===== config.mk =====
export PLATFORM = asap7
export DESIGN_NAME = election_house_arbiter
export DESIGN_NICKNAME = d
export VERILOG_FILES = /design/src/rtl/election_house_arbiter.sv
export SDC_FILE = /design/constraint.sdc
export NUM_CORES = 1
export LEC_CHECK = 0
export ABC_AREA = 1
export BUFFER_PORTS_ARGS = -buffer_cell BUFx4_ASAP7_75t_R
export CORE_MARGIN = 1.2
export CORE_UTILIZATION = 55
export CORNER = BC
export CTS_CLUSTER_SIZE = 30
export DETAILED_ROUTE_END_ITERATION = 10
export PLACE_DENSITY = 0.82
export SLEW_MARGIN = 10
export SYNTH_ARGS = -nofsm -noshare
export SYNTH_HDL_FRONTEND = slang
export SYNTH_SLANG_ARGS = --single-unit

===== constraint.sdc =====
# times in ps, capacitances in fF
create_clock -name clk -period 255 [get_ports clk]
set_input_delay 51 -clock clk [delete_from_list [all_inputs] [get_ports clk]]
set_output_delay 51 -clock clk [all_outputs]
set_load 0.5 [all_outputs]

===== src/rtl/election_house_arbiter.sv =====
// Election-house capture arbiter for two tanks.
// Samples per-frame presence of each tank and walks the shared house through
// capture, contest, award (one-cycle bonus pulse) and a fixed cooldown.
// Optional build macro: ELECTION_DECAY_EN makes an owner's progress decay by
// one per empty frame instead of being discarded immediately.
module election_house_arbiter #(
  parameter int CAPTURE_SEC  = 5,
  parameter int COOLDOWN_SEC = 20,
  parameter int SOF_PER_SEC  = 30
) (
  input  logic       clk,
  input  logic       resetN,
  input  logic       start_of_frame,
  input  logic       enable,
  input  logic       collisionTank1Election,
  input  logic       collisionTank2Election,
  output logic       tank1Bonus,
  output logic       tank2Bonus,
  output logic [1:0] owner,
  output logic [9:0] progress,
  output logic       contested,
  output logic       coolingDown
);

  localparam logic [9:0]  CAPTURE_FRAMES  = 10'(CAPTURE_SEC * SOF_PER_SEC);
  localparam logic [15:0] COOLDOWN_FRAMES = 16'(COOLDOWN_SEC * SOF_PER_SEC);

  typedef enum logic [2:0] {
    IDLE,
    CAPTURE,
    CONTEST,
    AWARD,
    COOLDOWN
  } state_t;

  state_t      state, state_next;
  logic [1:0]  owner_next;
  logic [9:0]  progress_next;
  logic [15:0] cd_cnt, cd_next;
  logic        f1, f2, f1_next, f2_next;
  logic        take;
  logic [1:0]  take_owner;
  logic [9:0]  take_progress;
  logic [1:0]  sole;
  logic [1:0]  other;

  // Tank seen alone this frame (only meaningful when exactly one flag is set),
  // and the tank that is not the current owner.
  assign sole  = f1 ? 2'd1 : 2'd2;
  assign other = (owner == 2'd1) ? 2'd2 : 2'd1;

  // Status outputs; a bonus is only granted while the game is still running.
  assign contested   = (state == CONTEST);
  assign coolingDown = (state == COOLDOWN);
  assign tank1Bonus  = (state == AWARD) && enable && (owner == 2'd1);
  assign tank2Bonus  = (state == AWARD) && enable && (owner == 2'd2);

  // Next-state, presence-flag and counter logic; evaluation happens on frame strobes.
  always_comb begin
    state_next    = state;
    owner_next    = owner;
    progress_next = progress;
    cd_next       = cd_cnt;
    f1_next       = start_of_frame ? collisionTank1Election : (f1 | collisionTank1Election);
    f2_next       = start_of_frame ? collisionTank2Election : (f2 | collisionTank2Election);
    take          = 1'b0;
    take_owner    = owner;
    take_progress = progress;

    if (!enable) begin
      state_next    = IDLE;
      owner_next    = 2'd0;
      progress_next = 10'd0;
      cd_next       = 16'd0;
      f1_next       = 1'b0;
      f2_next       = 1'b0;
    end else begin
      case (state)
        IDLE: begin
          if (start_of_frame) begin
            case ({f1, f2})
              2'b10:   begin take = 1'b1; take_owner = 2'd1; take_progress = 10'd1; end
              2'b01:   begin take = 1'b1; take_owner = 2'd2; take_progress = 10'd1; end
              2'b11:   state_next = CONTEST;
              default: state_next = IDLE;
            endcase
          end
        end
        CAPTURE: begin
          if (start_of_frame) begin
            case ({f1, f2})
              2'b11: state_next = CONTEST;
              2'b00: begin
`ifdef ELECTION_DECAY_EN
                if (progress > 10'd1) begin
                  progress_next = progress - 10'd1;
                end else begin
                  state_next    = IDLE;
                  owner_next    = 2'd0;
                  progress_next = 10'd0;
                end
`else
                state_next    = IDLE;
                owner_next    = 2'd0;
                progress_next = 10'd0;
`endif
              end
              default: begin
                take = 1'b1;
                if (sole == owner) begin
                  take_owner    = owner;
                  take_progress = progress + 10'd1;
                end else begin
                  take_owner    = other;
                  take_progress = 10'd1;
                end
              end
            endcase
          end
        end
        CONTEST: begin
          if (start_of_frame) begin
            case ({f1, f2})
              2'b11: state_next = CONTEST;
              2'b00: begin
                state_next    = IDLE;
                owner_next    = 2'd0;
                progress_next = 10'd0;
              end
              default: begin
                take       = 1'b1;
                take_owner = sole;
                if (sole == owner) take_progress = progress + 10'd1;
                else               take_progress = 10'd1;
              end
            endcase
          end
        end
        AWARD: begin
          state_next    = COOLDOWN;
          owner_next    = 2'd0;
          progress_next = 10'd0;
          cd_next       = 16'd0;
          f1_next       = 1'b0;
          f2_next       = 1'b0;
        end
        COOLDOWN: begin
          f1_next = 1'b0;
          f2_next = 1'b0;
          if (start_of_frame) begin
            if (cd_cnt + 16'd1 == COOLDOWN_FRAMES) begin
              state_next = IDLE;
              cd_next    = 16'd0;
            end else begin
              cd_next = cd_cnt + 16'd1;
            end
          end
        end
        default: state_next = IDLE;
      endcase

      if (take) begin
        owner_next    = take_owner;
        progress_next = take_progress;
        state_next    = (take_progress == CAPTURE_FRAMES) ? AWARD : CAPTURE;
      end
    end
  end

  // State, ownership, counters and sticky presence flags.
  always_ff @(posedge clk or negedge resetN) begin
    if (!resetN) begin
      state    <= IDLE;
      owner    <= 2'd0;
      progress <= 10'd0;
      cd_cnt   <= 16'd0;
      f1       <= 1'b0;
      f2       <= 1'b0;
    end else begin
      state    <= state_next;
      owner    <= owner_next;
      progress <= progress_next;
      cd_cnt   <= cd_next;
      f1       <= f1_next;
      f2       <= f2_next;
    end
  end

endmodule

==> impl_metrics.json <==
{
  "yosys.area_share.simple_pct": 34.8,
  "ys_seq_area_share_pct": 32.7,
  "ys.flop_type": "DFFASRHQNx1",
  "post_cts_resized": 0,
  "critPathMaxStageDelay_ps": 62,
  "worstSetupPathType": "reg -> reg",
  "final_cell_area_um2": 44.7,
  "diodes": 0,
  "netlist_top_cells_count": "40 x INVx1, 40 x NOR2x1, 33 x DFFASRHQNx1",
  "fin_cells": 429,
  "synth_warnings": 1,
  "crit_required_ps": 282,
  "vias": 2798,
  "maxSlewViolCount": 0,
  "route.antenna.remaining_nets": 0,
  "dp_cells": 422,
  "drt_iter0_drc": 39,
  "placement_rows": 30,
  "die_x_um": 10.7,
  "power_mw": 0.378,
  "min_period_over_period_pct": 95.7,
  "cts_root_buf": "BUFx2",
  "yosysUniqueCellTypes": 38,
  "netlist_instances": 303,
  "cp_slowest_cell": "DFFASRHQNx1",
  "power_leakage_nw": 23.4,
  "synth_seq_cells": 33,
  "core-area_um2": 66.9,
  "detail_route.vias_per_cell": 6.52,
  "synth_adder_area_share_pct": 0,
  "routed_wl_um": 701,
  "max_slew_margin_pct": 78.9,
  "syn2layout_area_growth_pct": 16.6,
  "setup_viol_count_final": 0,
  "worst_ep_arrival_time_ps": 271,
  "hold_ws_ps": 21.0,
  "fin_setup_tns_ps": 0,
  "h-tree-depth": 2,
  "clk_latency_ps": 38,
  "worst-path-buf-inv": 3,
  "hold_class": "in -> async",
  "io-pin-count": 22,
  "fp.dieH_um": 10.7,
  "worstMarginPinSlew_ps": 67.4,
  "fin_worst_skew_ps": 3.78,
  "syn_area_per_cell_um2": 0.126,
  "cp-end-kind": "flip-flop",
  "critical_path_peak_fanout": 7,
  "layout.nets": 375,
  "hpwl_um": 561,
  "nFillCells": 364,
  "grt_pass1_vias": 2499,
  "synth_compound_area_share_pct": 20.1,
  "drc_errors": 0,
  "async_flop_share_pct": 100,
  "crit_chain": "XOR2x2, NAND2x1, NOR2x2, NOR2x1, INVx1, OA21x2, INVx3, NOR2x1, INVx1, AO22x2",
  "synth_largest_area_cell": "DFFASRHQNx1",
  "outcome": "finished clean",
  "start_util_pct": 57.2,
  "fmax_mhz": 4100,
  "grt_pass1_wl_mm": 1.18,
  "syn_area_um2": 38.3,
  "maxCapViolations": 0,
  "fin_ws_ps": 11.0,
  "ys_top_cells_by_area": "DFFASRHQNx1 33%, NOR2x1 9.1%, NAND2x1 6.9%, AOI21x1 5.8%, AND3x1 5.3%",
  "drtPass1Iterations": 3,
  "critPathLaunchType": "flip-flop",
  "rsz0062_at_grt": "false",
  "hold_viol": 0,
  "cts_setup_buffers": 0,
  "gr-usage-all-layers_pct": 7.93,
  "clock_path_buffers": 2,
  "synth.top_cell.area_share_pct": 32.7,
  "fin_crit_ps": 244,
  "synth_comb_area_leader": "simple AND/OR/NAND/NOR gates",
  "place_congestion": 0.585,
  "cts_buffers": 5,
  "ctsHoldBuffers": 0,
  "clk_pin_slew_worst_paths_ps": 24,
  "place_area_um2": 44.0,
  "path_delay_family": "simple AND/OR/NAND/NOR gates",
  "clock-sinks": 33,
  "wl_per_cell_um": 1.63,
  "overflow": 0,
  "p_per_area_nw_per_um2": 8450,
  "synthXorXnorAreaFrac_pct": 5.10,
  "die_area_um2": 115,
  "grt_max_degree": 34,
  "final_util_pct": 66.7,
  "cts_tree": "built",
  "ir_drop_mv": 2.58,
  "numPortBuffers": 21,
  "drive_above_1_share_pct": 26.0,
  "pre_cts_ws_ps": 13.8
}
==> cell families (layout without fill, tap and decap cells) <==
| logic type | count (synthesis) | in the layout |
|---|---|---|
| compound gates | 66 | 66 |
| xor+xnor | 12 | 12 |
| buf+inv | 54 | 88 |
| flops | 33 | 33 |
| other cells | 1 | 33 |
| simple gates | 137 | 137 |
==> path summary, 6_finish.rpt <==
| path | cells after the start | from | slack, ps | to |
|---|---|---|---|---|
| worst max-delay path | 10 | f1$_DFF_PN0_ | 11 | owner[1]$_DFFE_PN0P_ |
| worst min-delay path | 1 | resetN | 21 | cd_cnt[13]$_DFFE_PN0P_ |
| min in group clk | 2 | enable | 36 | progress[3]$_DFFE_PN0P_ |
| worst max register to register | 10 | f1$_DFF_PN0_ | 11 | owner[1]$_DFFE_PN0P_ |
| worst min register to register | 1 | cd_cnt[15]$_DFFE_PN0P_ | 42 | cd_cnt[15]$_DFFE_PN0P_ |
| max in group asynchronous | 1 | resetN | 217 | state[0]$_DFFE_PN0P_ |
==> metal layers <==
layer / GRT usage (%) / wire length, um / up-vias
M5: 1.52 / 12 / 0
M1: - / - / 1079
M2: 20.2 / 288 / 1546
M3: 14.9 / 329 / 154
M4: 2.00 / 71 / 19
M6: 0 / 0 / 0
M7: 0 / 0 / -
==> layout by cell type (no fill, tap or decap), types with 3 or more instances in the layout <==
master       Yosys  routed
AO32x1           4       4
AOI21x1         19      19
INVx2            9       9
XOR2x2           9       9
NAND2x2          4       4
OA21x2           6       6
AND3x1          23      23
BUFx4            0      21
TIEHIx1          1      33
AO21x1          11      11
NAND3x1          6       6
NOR3x1           3       3
OAI22x1          6       6
BUFx2            1       6
NAND2x1         30      30
OR2x2            3       3
OAI21x1         14      14
DFFASRHQNx1     33      33
AND2x2          14      14
INVx1           40      40
BUFx3            1      10
NOR2x2           6       6
OR4x1            3       3
AND4x1           3       3
NOR2x1          40      40
==> state kept, by name, indices dropped and copies added, names as in the netlist <==
register	cells
f2	1
owner	2
state	3
cd_cnt	16
progress	10
f1	1
==> final cells by class <==
type | instances | area [um^2] | share of cell area, %
clock buffer | 7 | 0.612 | 1.37
inverter | 50 | 2.35 | 5.26
multi-input combinational | 215 | 23.0 | 51.5
sequential | 33 | 12.5 | 28.0
tap | 60 | 1.75 | 3.92
tie | 33 | 1.44 | 3.23
timing repair buffer | 31 | 3.02 | 6.76
==> worst register-to-register path, delay by kind of cell, from the launching register on <==
| kind | cells | stage delay (ps) |
|---|---|---|
| compound gates | 2 | 42 |
| xor+xnor | 1 | 30 |
| buf+inv | 3 | 30 |
| flops | 1 | 62 |
| simple gates | 4 | 71 |
==> where the power goes <==
| group | total, mW | internal, mW | switching, mW | leakage [nW] |
|---|---|---|---|---|
| registers | 0.133 | 0.122 | 0.0106 | 3.33 |
| clock network | 0.114 | 0.0490 | 0.0648 | 0.413 |
| logic | 0.131 | 0.0469 | 0.0838 | 19.7 |
| total | 0.378 | 0.218 | 0.159 | 23.4 |
Power figures use the tool's default switching activity.
